--- src/rtl/cook_sequencer_if.sv ---
// Key inputs and display/actuator outputs of the air-fryer cooking sequencer.
// The key side drives the switch and button pulses; the sequencer drives the rest.
interface cook_sequencer_if;
    logic       SW3;
    logic       BTN0;
    logic       BTN1;
    logic       BTN3;
    logic       BTN4;
    logic       BTN6;
    logic       BTN7;
    logic [3:0] min_tens;
    logic [3:0] min_ones;
    logic [1:0] mode;
    logic [2:0] state;
    logic       heater_on;
    logic       fan_on;
    logic       led;
    logic       buzzer;

    modport master (
        output SW3, BTN0, BTN1, BTN3, BTN4, BTN6, BTN7,
        input  min_tens, min_ones, mode, state, heater_on, fan_on, led, buzzer
    );

    modport slave (
        input  SW3, BTN0, BTN1, BTN3, BTN4, BTN6, BTN7,
        output min_tens, min_ones, mode, state, heater_on, fan_on, led, buzzer
    );
endinterface

--- src/rtl/cook_sequencer.sv ---
// Air-fryer cooking-cycle controller: holds set time and heat mode, sequences
// preheat, cook, pause and done phases, and drives heater, fan, LED and buzzer.
module cook_sequencer #(
    parameter int TICKS_PER_SEC = 1000,
    parameter int SEC_PER_MIN   = 60,
    parameter int PREHEAT_SEC   = 30,
    parameter int DONE_SEC      = 3
) (
    input  logic            clk_1Khz,
    input  logic            rst,
    cook_sequencer_if.slave bus
);
    localparam int TW      = (TICKS_PER_SEC > 1) ? $clog2(TICKS_PER_SEC) : 1;
    localparam int SEC_M1  = (SEC_PER_MIN > 3 * PREHEAT_SEC) ? SEC_PER_MIN : 3 * PREHEAT_SEC;
    localparam int SEC_MAX = (SEC_M1 > DONE_SEC) ? SEC_M1 : DONE_SEC;
    localparam int SW      = (SEC_MAX > 1) ? $clog2(SEC_MAX) : 1;
    localparam logic [TW-1:0] TICK_LAST = TW'(TICKS_PER_SEC - 1);
    localparam logic [TW-1:0] TICK_HALF = TW'(TICKS_PER_SEC / 2);

    typedef enum logic [2:0] {
        S_OFF     = 3'd0,
        S_IDLE    = 3'd1,
        S_PREHEAT = 3'd2,
        S_COOK    = 3'd3,
        S_PAUSE   = 3'd4,
        S_DONE    = 3'd5
    } state_t;

    state_t        state_reg, state_next;
    logic          origin_cook_reg, origin_cook_next;
    logic [TW-1:0] tick_reg, tick_next;
    logic [SW-1:0] sec_reg, sec_next;
    logic [3:0]    tens_reg, tens_next;
    logic [3:0]    ones_reg, ones_next;
    logic [1:0]    mode_reg, mode_next;
    logic          heater_reg, heater_next;
    logic          fan_reg, fan_next;
    logic          led_reg, led_next;
    logic          buzzer_reg, buzzer_next;
    logic [SW-1:0] sec_last;
    logic          phase_end;
    logic          time_zero;

    always_ff @(posedge clk_1Khz) begin
        if (rst) begin
            state_reg       <= S_OFF;
            origin_cook_reg <= 1'b0;
            tick_reg        <= '0;
            sec_reg         <= '0;
            tens_reg        <= '0;
            ones_reg        <= '0;
            mode_reg        <= '0;
            heater_reg      <= 1'b0;
            fan_reg         <= 1'b0;
            led_reg         <= 1'b0;
            buzzer_reg      <= 1'b0;
        end else begin
            state_reg       <= state_next;
            origin_cook_reg <= origin_cook_next;
            tick_reg        <= tick_next;
            sec_reg         <= sec_next;
            tens_reg        <= tens_next;
            ones_reg        <= ones_next;
            mode_reg        <= mode_next;
            heater_reg      <= heater_next;
            fan_reg         <= fan_next;
            led_reg         <= led_next;
            buzzer_reg      <= buzzer_next;
        end
    end

    // Last second index of whichever timed phase is running.
    always_comb begin
        sec_last = SW'(DONE_SEC - 1);
        if (state_reg == S_COOK) begin
            sec_last = SW'(SEC_PER_MIN - 1);
        end else if (state_reg == S_PREHEAT) begin
            case (mode_reg)
                2'd0:    sec_last = SW'(PREHEAT_SEC - 1);
                2'd1:    sec_last = SW'(2 * PREHEAT_SEC - 1);
                default: sec_last = SW'(3 * PREHEAT_SEC - 1);
            endcase
        end
    end

    assign time_zero = (tens_reg == 4'd0) && (ones_reg == 4'd0);
    assign phase_end = (tick_reg == TICK_LAST) && (sec_reg == sec_last);

    always_comb begin
        state_next       = state_reg;
        origin_cook_next = origin_cook_reg;
        tick_next        = tick_reg;
        sec_next         = sec_reg;
        tens_next        = tens_reg;
        ones_next        = ones_reg;
        mode_next        = mode_reg;

        if (!bus.SW3) begin
            state_next = S_OFF;
            tick_next  = '0;
            sec_next   = '0;
            tens_next  = '0;
            ones_next  = '0;
            mode_next  = '0;
        end else begin
            case (state_reg)
                S_OFF: state_next = S_IDLE;
                S_IDLE: begin
                    if (bus.BTN1) begin
                        tens_next = '0;
                        ones_next = '0;
                    end else if (bus.BTN0 && !time_zero) begin
                        state_next = S_PREHEAT;
                        tick_next  = '0;
                        sec_next   = '0;
                    end else if (bus.BTN4) begin
                        mode_next = (mode_reg == 2'd2) ? 2'd0 : mode_reg + 2'd1;
                    end else begin
                        if (bus.BTN6) ones_next = (ones_reg == 4'd9) ? 4'd0 : ones_reg + 4'd1;
                        if (bus.BTN7) tens_next = (tens_reg == 4'd9) ? 4'd0 : tens_reg + 4'd1;
                    end
                end
                S_PAUSE: begin
                    if (bus.BTN1) begin
                        state_next = S_IDLE;
                        tick_next  = '0;
                        sec_next   = '0;
                        tens_next  = '0;
                        ones_next  = '0;
                    end else if (bus.BTN3 || bus.BTN0) begin
                        state_next = origin_cook_reg ? S_COOK : S_PREHEAT;
                    end
                end
                S_PREHEAT, S_COOK, S_DONE: begin
                    if (bus.BTN1) begin
                        state_next = S_IDLE;
                        tick_next  = '0;
                        sec_next   = '0;
                        tens_next  = '0;
                        ones_next  = '0;
                    end else if (bus.BTN3 && state_reg != S_DONE) begin
                        // The pausing cycle itself does not count, so resume picks up the same tick.
                        state_next       = S_PAUSE;
                        origin_cook_next = (state_reg == S_COOK);
                    end else begin
                        tick_next = (tick_reg == TICK_LAST) ? '0 : tick_reg + TW'(1);
                        if (tick_reg == TICK_LAST)
                            sec_next = (sec_reg == sec_last) ? '0 : sec_reg + SW'(1);
                        if (phase_end) begin
                            case (state_reg)
                                S_PREHEAT: state_next = S_COOK;
                                S_COOK: begin
                                    if (ones_reg == 4'd0) begin
                                        ones_next = 4'd9;
                                        tens_next = tens_reg - 4'd1;
                                    end else begin
                                        ones_next = ones_reg - 4'd1;
                                    end
                                    if (tens_reg == 4'd0 && ones_reg == 4'd1)
                                        state_next = S_DONE;
                                end
                                default: begin
                                    state_next = S_IDLE;
                                    tens_next  = '0;
                                    ones_next  = '0;
                                end
                            endcase
                        end
                    end
                end
                default: state_next = S_OFF;
            endcase
        end
    end

    // Outputs are derived from the next state/tick so the registered copies line up with state_reg.
    always_comb begin
        heater_next = (state_next == S_PREHEAT) || (state_next == S_COOK);
        fan_next    = heater_next || (state_next == S_DONE);
        buzzer_next = (state_next == S_DONE) && (tick_next < TICK_HALF);
        case (state_next)
            S_COOK:    led_next = 1'b1;
            S_PREHEAT: led_next = (tick_next < TICK_HALF);
            S_PAUSE:   led_next = led_reg;
            default:   led_next = 1'b0;
        endcase
    end

    assign bus.state     = state_reg;
    assign bus.min_tens  = tens_reg;
    assign bus.min_ones  = ones_reg;
    assign bus.mode      = mode_reg;
    assign bus.heater_on = heater_reg;
    assign bus.fan_on    = fan_reg;
    assign bus.led       = led_reg;
    assign bus.buzzer    = buzzer_reg;
endmodule
--- src/flat_wrapper.sv ---
// flat-port wrapper written by rule: the top's interface ports become plain ports
module cook_sequencer_flat 
#(
    parameter int TICKS_PER_SEC = 1000,
    parameter int SEC_PER_MIN   = 60,
    parameter int PREHEAT_SEC   = 30,
    parameter int DONE_SEC      = 3
)
  (clk_1Khz, rst, bus_SW3, bus_BTN0, bus_BTN1, bus_BTN3, bus_BTN4, bus_BTN6, bus_BTN7, bus_min_tens, bus_min_ones, bus_mode, bus_state, bus_heater_on, bus_fan_on, bus_led, bus_buzzer);
  cook_sequencer_if bus_i ();
  input  logic clk_1Khz;
  input  logic rst;
  input wire logic [$bits(bus_i.SW3)-1:0] bus_SW3;
  input wire logic [$bits(bus_i.BTN0)-1:0] bus_BTN0;
  input wire logic [$bits(bus_i.BTN1)-1:0] bus_BTN1;
  input wire logic [$bits(bus_i.BTN3)-1:0] bus_BTN3;
  input wire logic [$bits(bus_i.BTN4)-1:0] bus_BTN4;
  input wire logic [$bits(bus_i.BTN6)-1:0] bus_BTN6;
  input wire logic [$bits(bus_i.BTN7)-1:0] bus_BTN7;
  output wire logic [$bits(bus_i.min_tens)-1:0] bus_min_tens;
  output wire logic [$bits(bus_i.min_ones)-1:0] bus_min_ones;
  output wire logic [$bits(bus_i.mode)-1:0] bus_mode;
  output wire logic [$bits(bus_i.state)-1:0] bus_state;
  output wire logic [$bits(bus_i.heater_on)-1:0] bus_heater_on;
  output wire logic [$bits(bus_i.fan_on)-1:0] bus_fan_on;
  output wire logic [$bits(bus_i.led)-1:0] bus_led;
  output wire logic [$bits(bus_i.buzzer)-1:0] bus_buzzer;
  assign bus_i.SW3 = bus_SW3;
  assign bus_i.BTN0 = bus_BTN0;
  assign bus_i.BTN1 = bus_BTN1;
  assign bus_i.BTN3 = bus_BTN3;
  assign bus_i.BTN4 = bus_BTN4;
  assign bus_i.BTN6 = bus_BTN6;
  assign bus_i.BTN7 = bus_BTN7;
  assign bus_min_tens = bus_i.min_tens;
  assign bus_min_ones = bus_i.min_ones;
  assign bus_mode = bus_i.mode;
  assign bus_state = bus_i.state;
  assign bus_heater_on = bus_i.heater_on;
  assign bus_fan_on = bus_i.fan_on;
  assign bus_led = bus_i.led;
  assign bus_buzzer = bus_i.buzzer;
  cook_sequencer #(.TICKS_PER_SEC(TICKS_PER_SEC), .SEC_PER_MIN(SEC_PER_MIN), .PREHEAT_SEC(PREHEAT_SEC), .DONE_SEC(DONE_SEC)) u_core (.clk_1Khz(clk_1Khz), .rst(rst), .bus(bus_i));
endmodule
--- config.mk ---
export PLATFORM = ihp-sg13g2
export DESIGN_NAME = cook_sequencer_flat
export DESIGN_NICKNAME = d
export VERILOG_FILES = /design/src/rtl/cook_sequencer_if.sv /design/src/rtl/cook_sequencer.sv /design/src/flat_wrapper.sv
export SDC_FILE = /design/constraint.sdc
export NUM_CORES = 1
export LEC_CHECK = 0
export BUFFER_PORTS_ARGS = -buffer_cell sg13g2_buf_2
export CELL_PAD_IN_SITES_DETAIL_PLACEMENT = 1
export CELL_PAD_IN_SITES_GLOBAL_PLACEMENT = 1
export CORE_ASPECT_RATIO = 1.4
export CORE_UTILIZATION = 47
export DETAILED_ROUTE_END_ITERATION = 16
export GPL_ROUTABILITY_DRIVEN = 0
export PLACE_DENSITY = 0.8
export SYNTH_ARGS = -nofsm -noshare
export SYNTH_HDL_FRONTEND = slang
export SYNTH_SLANG_ARGS = --single-unit
--- constraint.sdc ---
create_clock -name clk_1Khz -period 2.09 [get_ports clk_1Khz]
set_input_delay 0.209 -clock clk_1Khz [delete_from_list [all_inputs] [get_ports clk_1Khz]]
set_output_delay 0.209 -clock clk_1Khz [all_outputs]
set_load 0.05 [all_outputs]
==> results of run 1 <==
[path summary, 6_finish.rpt]
kind	slack, ps	start	endpoint	cells past startpoint
worst max register to register	220	u_core.bus.state[2]$_SDFF_PP0_	u_core.sec_reg[6]$_SDFFE_PP0P_	10
worst min-delay path	140	rst	u_core.origin_cook_reg$_SDFFE_PP0P_	2
worst min register to register	310	u_core.bus.led$_SDFFE_PP0N_	u_core.bus.led$_SDFFE_PP0N_	2
worst max-delay path	220	u_core.bus.state[2]$_SDFF_PP0_	u_core.sec_reg[6]$_SDFFE_PP0P_	10
[cells by family (layout without fill, tap and decap cells)]
group	after synthesis	count (layout)	synth area share, %
simple gates	183	183	34.4
compound gates	87	87	19.2
buf+inv	42	91	7.39
flops	34	34	34.6
xor+xnor	9	9	2.71
mux	4	4	1.51
other cells	1	34	0.151
[placed cells by master, fill, tap and decap left out, drive strengths merged]
master / n
o21ai: 31
nor4: 8
inv: 27
and4: 5
nor3: 14
nand4: 10
buf: 64
nor2: 51
xnor2: 4
nand2: 25
xor2: 5
and3: 3
a22oi: 10
nand3: 19
tiehi: 34
nor2b: 9
nand3b: 4
a21oi: 26
dfrbpq: 34
and2: 10
a21o: 10
nand2b: 15
or3: 2
or4: 1
mux2: 4
a221oi: 10
or2: 7
[critical path: stages, from the launching register on]
cell	delay (ps)
dfrbpq_1	220
nand2b_2	200
buf_1	160
o21ai_1	90
a21oi_2	120
buf_1	150
nor2_1	200
and4_1	270
nand4_1	150
xor2_1	130
nor2_1	60
[report_power, final]
group	total [mW]	switching (mW)	internal [mW]
clock	0.341	0.174	0.167
sequential	0.883	0.00227	0.880
combinational	0.0672	0.0485	0.0187
total	1.29	0.225	1.07
[through the flow]
stage	std cells	setup slack (ps)	hold WS, ps	instance area (um2)
final	442	218	142	5420
after global routing	442	61.1	121	5420
after CTS	442	239	132	5420
after detailed placement	427	264	302	5260
after global placement	427	293	307	5260
after floorplan	393	378	262	5050
[final cells by class]
class                   count  area [um2]  area share [%]
clock buffers               9         131            2.41
clock inverters             6        32.7           0.602
inverters                  21         114            2.11
multi-input cells         283        2790            51.4
flip-flops and latches     34        1670            30.7
tie cells                  34         247            4.55
repair buffers             55         445            8.20
[routing by layer]
layer	wire, um	global-route usage [%]
Metal2	6530	24.9
Metal3	3750	10.5
Metal4	447	0
Metal5	23	0
==> metrics.csv, run 1 <==
metric,value,unit
final hold vios,0,
CTS tree,done,
VDD IR-drop max,3.10,mV
status,"finished, final reports clean",
Initial Utilization,48.4,%
Area Overhead vs Synth,12.6,%
Worst Path Arrival,1980,ps
P_leak,248,nW
Worst Tran Pin Value,325,ps
CP required,2200,ps
clock transition at the registers of the reported paths,50,ps
Netlist cell types,33,
Slew headroom,87.0,%
Routed WL,10.7,mm
pin count of the biggest net entering global routing,9,
DRT iter0 DRCs,259,
tap cells,0,
Synth Register Bits,34,
Die W,121,um
postcts setup bufs,0,
share of the synthesized area in the top cell type,34.6,%
DR vias/cell,6.16,
Core ar.,0.00996,mm2
PostCTS Resize Cnt,0,
RSZ-0062 raised after global routing,no,
Residual DRC,0,
largest cells by area after synthesis,"dfrbpq_1, nor2_1, o21ai_1, a21oi_1, nand2_1",
HP Class,in -> reg,
fin crit share,89.6,%
vias in the first global route,2768,
leading area contributor after synthesis,dfrbpq_1,
Buffers on Ports,25,
fmax,534,MHz
grt total ovfl,0,
routed vias,2724,
Fillers,783,
max-fanout violation count,0,
Final Util,54.5,%
# IOs,26,
Post-Syn Area,0.00482,mm2
die footprint,0.0187,mm2
synth cell count leaders,"nor2_1, dfrbpq_1, o21ai_1",
Main synth FF type,dfrbpq_1,
setup TNS,0,ps
first-pass GRT wire length,17.8,mm
Final Slew Violations,0,
Die Span Y,155,um
Post-DP HPWL,8.53,mm
CP Capture Type,register,
sequential fraction of the synthesis area,34.6,%
Setup Viol. Count Final,0,
CTS Sinks,34,
total of max-cap violations,0,
fraction of layout cells with a size suffix above 1,9.73,%
CP Launch Type,register,
DRT antenna net count,0,
Tot Pwr,1.29,mW
Post-CTS Hold Fix Bufs,0,
Clock Path Buffers,2,
Num CTS Buffers,9,
max reg flops,10,
peak fanout along the critical path,7,
nets,447,
PD cells,238,mW/mm2
diode count,0,
syn avg cell area,13.4,um2
# rows,31,
Root Buffer,buf_4,
"count leader, synth",nor2_1,
H-tree levels,3,
Yosys warning total,1,
Setup Skew,6.43,ps
Synth Instances,360,
antenna violations before repair,0,
Clock Latency Late Sink,230,ps
post-layout min period,1870,ps
CP Class,reg -> reg,
drt wl/cell,24.3,um
GRT Total Usage,8.46,%
TritonRoute pass-1 iters,4,
No activity file was read; power rests on OpenSTA's default activity.
==> run 2, diff against run 1 <==
--- a/config.mk
+++ b/config.mk
@@ -5,11 +5,12 @@
 export SDC_FILE = /design/constraint.sdc
 export NUM_CORES = 1
 export LEC_CHECK = 0
+export ABC_AREA = 1
 export BUFFER_PORTS_ARGS = -buffer_cell sg13g2_buf_2
 export CELL_PAD_IN_SITES_DETAIL_PLACEMENT = 1
 export CELL_PAD_IN_SITES_GLOBAL_PLACEMENT = 1
 export CORE_ASPECT_RATIO = 1.4
-export CORE_UTILIZATION = 47
+export CORE_UTILIZATION = 45
 export DETAILED_ROUTE_END_ITERATION = 16
 export GPL_ROUTABILITY_DRIVEN = 0
 export PLACE_DENSITY = 0.8
==> metrics.csv, run 2 <==
metric,value,unit,change
synth cell count leaders,"nand2_1, inv_1, nor2_1",,
Yosys warning total,1,,unchanged
Post-DP HPWL,7.08,mm,-17%
CP Launch Type,register,,
Synth Instances,346,,-3.9%
Buffers on Ports,25,,unchanged
Critical R2R Capture,u_core.bus.min_ones[3]$_SDFFE_PP0P_,,
CP Capture Type,register,,
# IOs,26,,unchanged
post-layout min period,1850,ps,-17.6 ps
TritonRoute pass-1 iters,4,,unchanged
Core ar.,0.00889,mm2,-11%
sequential fraction of the synthesis area,39.6,%,+5.0 points
CP required,2200,ps,about the same
tap cells,0,,unchanged
crit path from,u_core.bus.state[1]$_SDFF_PP0_,,
P_leak,221,nW,-11%
Area Overhead vs Synth,16.0,%,
Routed WL,8.82,mm,-18%
Tot Pwr,1.33,mW,+3.0%
CP Class,reg -> reg,,
CTS tree,done,,
RSZ-0062 raised after global routing,no,,
Worst Path Arrival,1970,ps,about the same
fraction of layout cells with a size suffix above 1,13.7,%,+4.0 points
worst setup margin,235,ps,+17.6 ps
Clock Latency Late Sink,230,ps,about the same
DR vias/cell,5.53,,-10%
final hold vios,0,,unchanged
R2R depth,12,,+2
Post-CTS Hold Fix Bufs,0,,unchanged
fin crit share,88.7,%,-0.84 points
peak fanout along the critical path,8,,+1
GRT Total Usage,7.49,%,-0.96 points
Residual DRC,0,,unchanged
leading area contributor after synthesis,dfrbpq_1,,
"commonest cells after routing, fill and taps aside","nand2_1, inv_1, nor2_1",,
Die Span Y,149,um,-3.4%
clock transition at the registers of the reported paths,40,ps,about the same
Post-Syn Area,0.00421,mm2,-13%
Die W,117,um,-3.2%
share of the synthesized area in the top cell type,39.6,%,+5.0 points
PostCTS Resize Cnt,0,,unchanged
Netlist cell types,26,,-21%
drt wl/cell,20.9,um,-14%
CTS Sinks,34,,unchanged
max reg flops,10,,unchanged
PD cells,272,mW/mm2,+14%
max-fanout violation count,0,,unchanged
HP Class,in -> reg,,
Fillers,694,,-11%
Slew headroom,88.8,%,+1.8 points
setup TNS,0,ps,unchanged
routed vias,2341,,-14%
Final Slew Violations,0,,unchanged
syn avg cell area,12.2,um2,-9.0%
Main synth FF type,dfrbpq_1,,
register area,0.00167,mm2,unchanged
vias in the first global route,2403,,-13%
Clock Path Buffers,2,,unchanged
Initial Utilization,47.3,%,-1.0 points
antenna violations before repair,0,,unchanged
DRT antenna net count,0,,unchanged
Root Buffer,buf_4,,
status,"finished, final reports clean",,
die footprint,0.0174,mm2,-6.5%
Setup Skew,6.93,ps,+0.509 ps
"count leader, synth",nand2_1,,
Setup Viol. Count Final,0,,unchanged
R2R Path Start,u_core.bus.state[1]$_SDFF_PP0_,,
H-tree levels,3,,unchanged
first-pass GRT wire length,14.5,mm,-18%
"commonest non-fill, non-tap cell in the layout",nand2_1,,
grt total ovfl,0,,unchanged
diode count,0,,unchanged
fmax,539,MHz,+0.95%
end of the critical path,u_core.bus.min_ones[3]$_SDFFE_PP0P_,,
postcts setup bufs,0,,unchanged
FF-to-FF setup slack,240,ps,+20 ps
# rows,29,,-6.5%
area occupied by multi-input gates,0.00225,mm2,-19%
Worst Tran Pin Value,281,ps,-44.6 ps
Num CTS Buffers,9,,unchanged
DRT iter0 DRCs,90,,-65%
nets,428,,-4.3%
Synth Register Bits,34,,unchanged
dpl cells,407,,-4.7%
VDD IR-drop max,1.84,mV,-41%
Post-Layout Cell Count,423,,-4.3%
total of max-cap violations,0,,unchanged
pin count of the biggest net entering global routing,9,,unchanged
pre-CTS worst setup slack,251,ps,-13.2 ps
largest cells by area after synthesis,"dfrbpq_1, nand2_1, nor2_1, a21oi_1, inv_1",,
[run 2: cell types whose count changed in the layout (fill, tap and decap cells not counted), moves of 9 or more]
cell,delta
and2_1,-9
buf_1,-25
inv_1,+26
a22oi_1,-10
a21oi_1,+12
nand2_1,+45
a221oi_1,-10
[run 2: cells by family after synthesis]
| logic type | synth area share, % |
|---|---|
| xor+xnor | 1.38 |
| other cells | 0.172 |
| buf+inv | 6.85 |
| flops | 39.6 |
| compound gates | 13.7 |
| simple gates | 38.4 |
[run 2: worst max-delay path: stages (launching register included)]
cell and delay (ps):
dfrbpq_1 300, nand2_2 160, nor2_2 150, a21oi_1 110, nor3_2 100, nor2b_2 150, nand2_2 90, nor2_2 80
o21ai_1 130, nor3_2 250, nand2b_1 110, o21ai_1 50, nor2_1 50
[run 2: cell type report]
type	instances	share of cell area [%]
sequential	34	34.1
multi-input combinational	260	46.0
clock buffer	9	2.67
tie	34	5.05
inverter	49	5.61
timing repair buffer	31	5.87
clock inverter	6	0.669
[run 2: worst min-delay path by stage]
| stage | start | end | slack, ps | depth (start not counted) |
|---|---|---|---|---|
| global route | rst | u_core.origin_cook_reg$_SDFFE_PP0P_ | 160 | 2 |
| finish | rst | u_core.tick_reg[3]$_SDFF_PP0_ | 170 | 2 |
| global placement | u_core.origin_cook_reg$_SDFFE_PP0P_ | u_core.origin_cook_reg$_SDFFE_PP0P_ | 280 | 2 |
| CTS | rst | u_core.tick_reg[3]$_SDFF_PP0_ | 160 | 2 |
| floorplan | u_core.origin_cook_reg$_SDFFE_PP0P_ | u_core.origin_cook_reg$_SDFFE_PP0P_ | 260 | 2 |
| detailed placement | u_core.origin_cook_reg$_SDFFE_PP0P_ | u_core.origin_cook_reg$_SDFFE_PP0P_ | 290 | 2 |
[run 2: stage by stage]
step                hold slack, ps  cell area, um2  utilization [%]
finish                         168            4880             54.9
detailed placement             292            4700             52.8
global placement               283            4700             52.8
global route                   161            4880             54.9
floorplan                      265            4450                -
CTS                            162            4860             54.7
[run 2: power breakdown]
| part | total (mW) | internal, mW | switching [mW] |
|---|---|---|---|
| combinational | 0.0990 | 0.0302 | 0.0688 |
| clock | 0.335 | 0.166 | 0.169 |
| sequential | 0.895 | 0.888 | 0.00729 |
[run 2: metal layers]
layer | track usage (%) | vias up | routed length (um)
Metal2 | 22.0 | 1049 | 5450
Metal3 | 9.77 | 35 | 3180
Metal4 | 0 | 2 | 155
Metal1 | - | 1255 | -
Metal5 | 0 | - | 34
==> run 3, diff against run 2 <==
--- a/config.mk
+++ b/config.mk
@@ -6,7 +6,7 @@
 export NUM_CORES = 1
 export LEC_CHECK = 0
 export ABC_AREA = 1
-export BUFFER_PORTS_ARGS = -buffer_cell sg13g2_buf_2
+export BUFFER_PORTS_ARGS = -buffer_cell sg13g2_buf_4
 export CELL_PAD_IN_SITES_DETAIL_PLACEMENT = 1
 export CELL_PAD_IN_SITES_GLOBAL_PLACEMENT = 1
 export CORE_ASPECT_RATIO = 1.4
==> metrics.csv, run 3 (synthesis results as in run 2) <==
metric,value,unit,change
grt total ovfl,0,,unchanged
routed vias,2287,,-2.3%
Area Overhead vs Synth,18.7,%,
switching share of power,18.9,%,+0.47 points
clock transition at the registers of the reported paths,50,ps,about the same
CP required,2190,ps,about the same
CP Capture Type,register,,
tap cells,0,,unchanged
Residual DRC,0,,unchanged
Die W,117,um,unchanged
Clock Path Buffers,2,,unchanged
total of max-cap violations,0,,unchanged
Clock Latency Late Sink,230,ps,about the same
pin count of the biggest net entering global routing,9,,unchanged
Clk pwr share,25.8,%,+0.6 points
# rows,29,,unchanged
Metal4 WL,266,um,+72%
"Design Area, Final",0.00500,mm2,+2.3%
wl on Metal2,5.50,mm,+0.94%
Routed WL,8.97,mm,+1.6%
peak fanout along the critical path,8,,unchanged
Hold Worst Slack,130,ps,-38.1 ps
CTS tree,done,,
die footprint,0.0174,mm2,unchanged
drt wl/cell,21.2,um,+1.9%
Metal3 WL post-DR,3.20,mm,+0.47%
DR vias/cell,5.42,,-2.1%
RSZ-0062 raised after global routing,no,,
Setup Skew,11.5,ps,+4.54 ps
Root Buffer,buf_4,,
post-layout min period,1850,ps,-4.19 ps
postcts setup bufs,0,,unchanged
worst setup margin,240,ps,+4.19 ps
CP Class,reg -> reg,,
Slew headroom,89.3,%,+0.51 points
Setup Viol. Count Final,0,,unchanged
pre-CTS worst setup slack,249,ps,-2.35 ps
fin crit share,88.5,%,-0.20 points
"commonest cells after routing, fill and taps aside","nand2_1, inv_1, nor2_1",,
HP Class,in -> reg,,
Fillers,689,,-0.72%
H-tree levels,3,,unchanged
vias in the first global route,2348,,-2.3%
Core ar.,0.00889,mm2,unchanged
CP Launch Type,register,,
PD cells,268,mW/mm2,-1.4%
Int Pwr,1.09,mW,+0.34%
register area,0.00167,mm2,unchanged
first-pass GRT wire length,14.8,mm,+1.9%
max-fanout violation count,0,,unchanged
PostCTS Resize Cnt,0,,unchanged
DRT iter0 DRCs,150,,+67%
fmax,540,MHz,+0.23%
setup TNS,0,ps,unchanged
Worst Path Arrival,1950,ps,-20 ps
combinational fraction of design power,7.5,%,about the same
R2R depth,12,,unchanged
"commonest non-fill, non-tap cell in the layout",nand2_1,,
GRT Total Usage,7.66,%,+0.17 points
status,"finished, final reports clean",,
final hold vios,0,,unchanged
Num CTS Buffers,9,,unchanged
diode count,0,,unchanged
Final Slew Violations,0,,unchanged
Post-DP HPWL,7.28,mm,+2.8%
area occupied by multi-input gates,0.00225,mm2,unchanged
DRT antenna net count,0,,unchanged
Die Span Y,149,um,unchanged
Buffers on Ports,25,,unchanged
Reg power frac,66.7,%,-0.6 points
DP Area,0.00483,mm2,+2.9%
P_leak,216,nW,-2.5%
fraction of layout cells with a size suffix above 1,13.5,%,-0.20 points
Post-CTS Hold Fix Bufs,0,,unchanged
Tot Pwr,1.34,mW,+0.91%
max reg flops,10,,unchanged
VDD IR-drop max,1.63,mV,-11%
nets,427,,-0.23%
Worst Tran Pin Value,268,ps,-12.8 ps
CTS Sinks,34,,unchanged
NetSw,0.253,mW,+3.5%
TritonRoute pass-1 iters,4,,unchanged
# IOs,26,,unchanged
hold path depth,2,,unchanged
antenna violations before repair,0,,unchanged
Initial Utilization,47.3,%,unchanged
## run 3: final cells by class
type,instances,area share [%]
clock buffer,9,2.61
clock inverter,6,0.654
inverter,49,5.48
multi-input combinational,260,45.0
sequential,34,33.3
tie,34,4.94
timing repair buffer,30,7.99
## run 3: worst paths after layout
| check | start | end | slack (ps) |
|---|---|---|---|
| max | u_core.bus.state[1]$_SDFF_PP0_ | u_core.bus.min_ones[3]$_SDFFE_PP0P_ | 240 |
| max reg2reg | u_core.bus.state[1]$_SDFF_PP0_ | u_core.bus.min_ones[3]$_SDFFE_PP0P_ | 240 |
| min | rst | u_core.tick_reg[2]$_SDFF_PP0_ | 130 |
| min reg2reg | u_core.origin_cook_reg$_SDFFE_PP0P_ | u_core.origin_cook_reg$_SDFFE_PP0P_ | 300 |
## run 3: power by group through the flow
stage	registers [mW]	clock network, mW	logic [mW]
final	0.894	0.346	0.101
after global routing	0.894	0.380	0.114
after CTS	0.894	0.354	0.101
after detailed placement	0.906	0	0.101
after global placement	0.906	0	0.0997
after floorplan	0.915	0	0.0541
## run 3: through the flow
stage,instances,util [%]
2_1_floorplan,379,-
3_3_place_gp,407,54.4
3_5_place_dp,407,54.4
4_1_cts,422,56.2
5_1_grt,422,56.2
6_report,422,56.2
## run 3: critical path, cell delays in order (launching register included)
cell and delay (ps):
dfrbpq_1 300, nand2_2 170, nor2_2 150, a21oi_1 110
nor3_2 110, nor2b_2 150, nand2_2 90, nor2_2 70
o21ai_1 120, nor3_2 240, nand2b_1 110, o21ai_1 50
nor2_1 50
## run 3: per-layer routing
metal | part of all wire (%) | global-route usage (%)
Metal2 | 61 | 23.4
Metal5 | 0 | 0
Metal3 | 36 | 9.32
Metal4 | 3.0 | 0
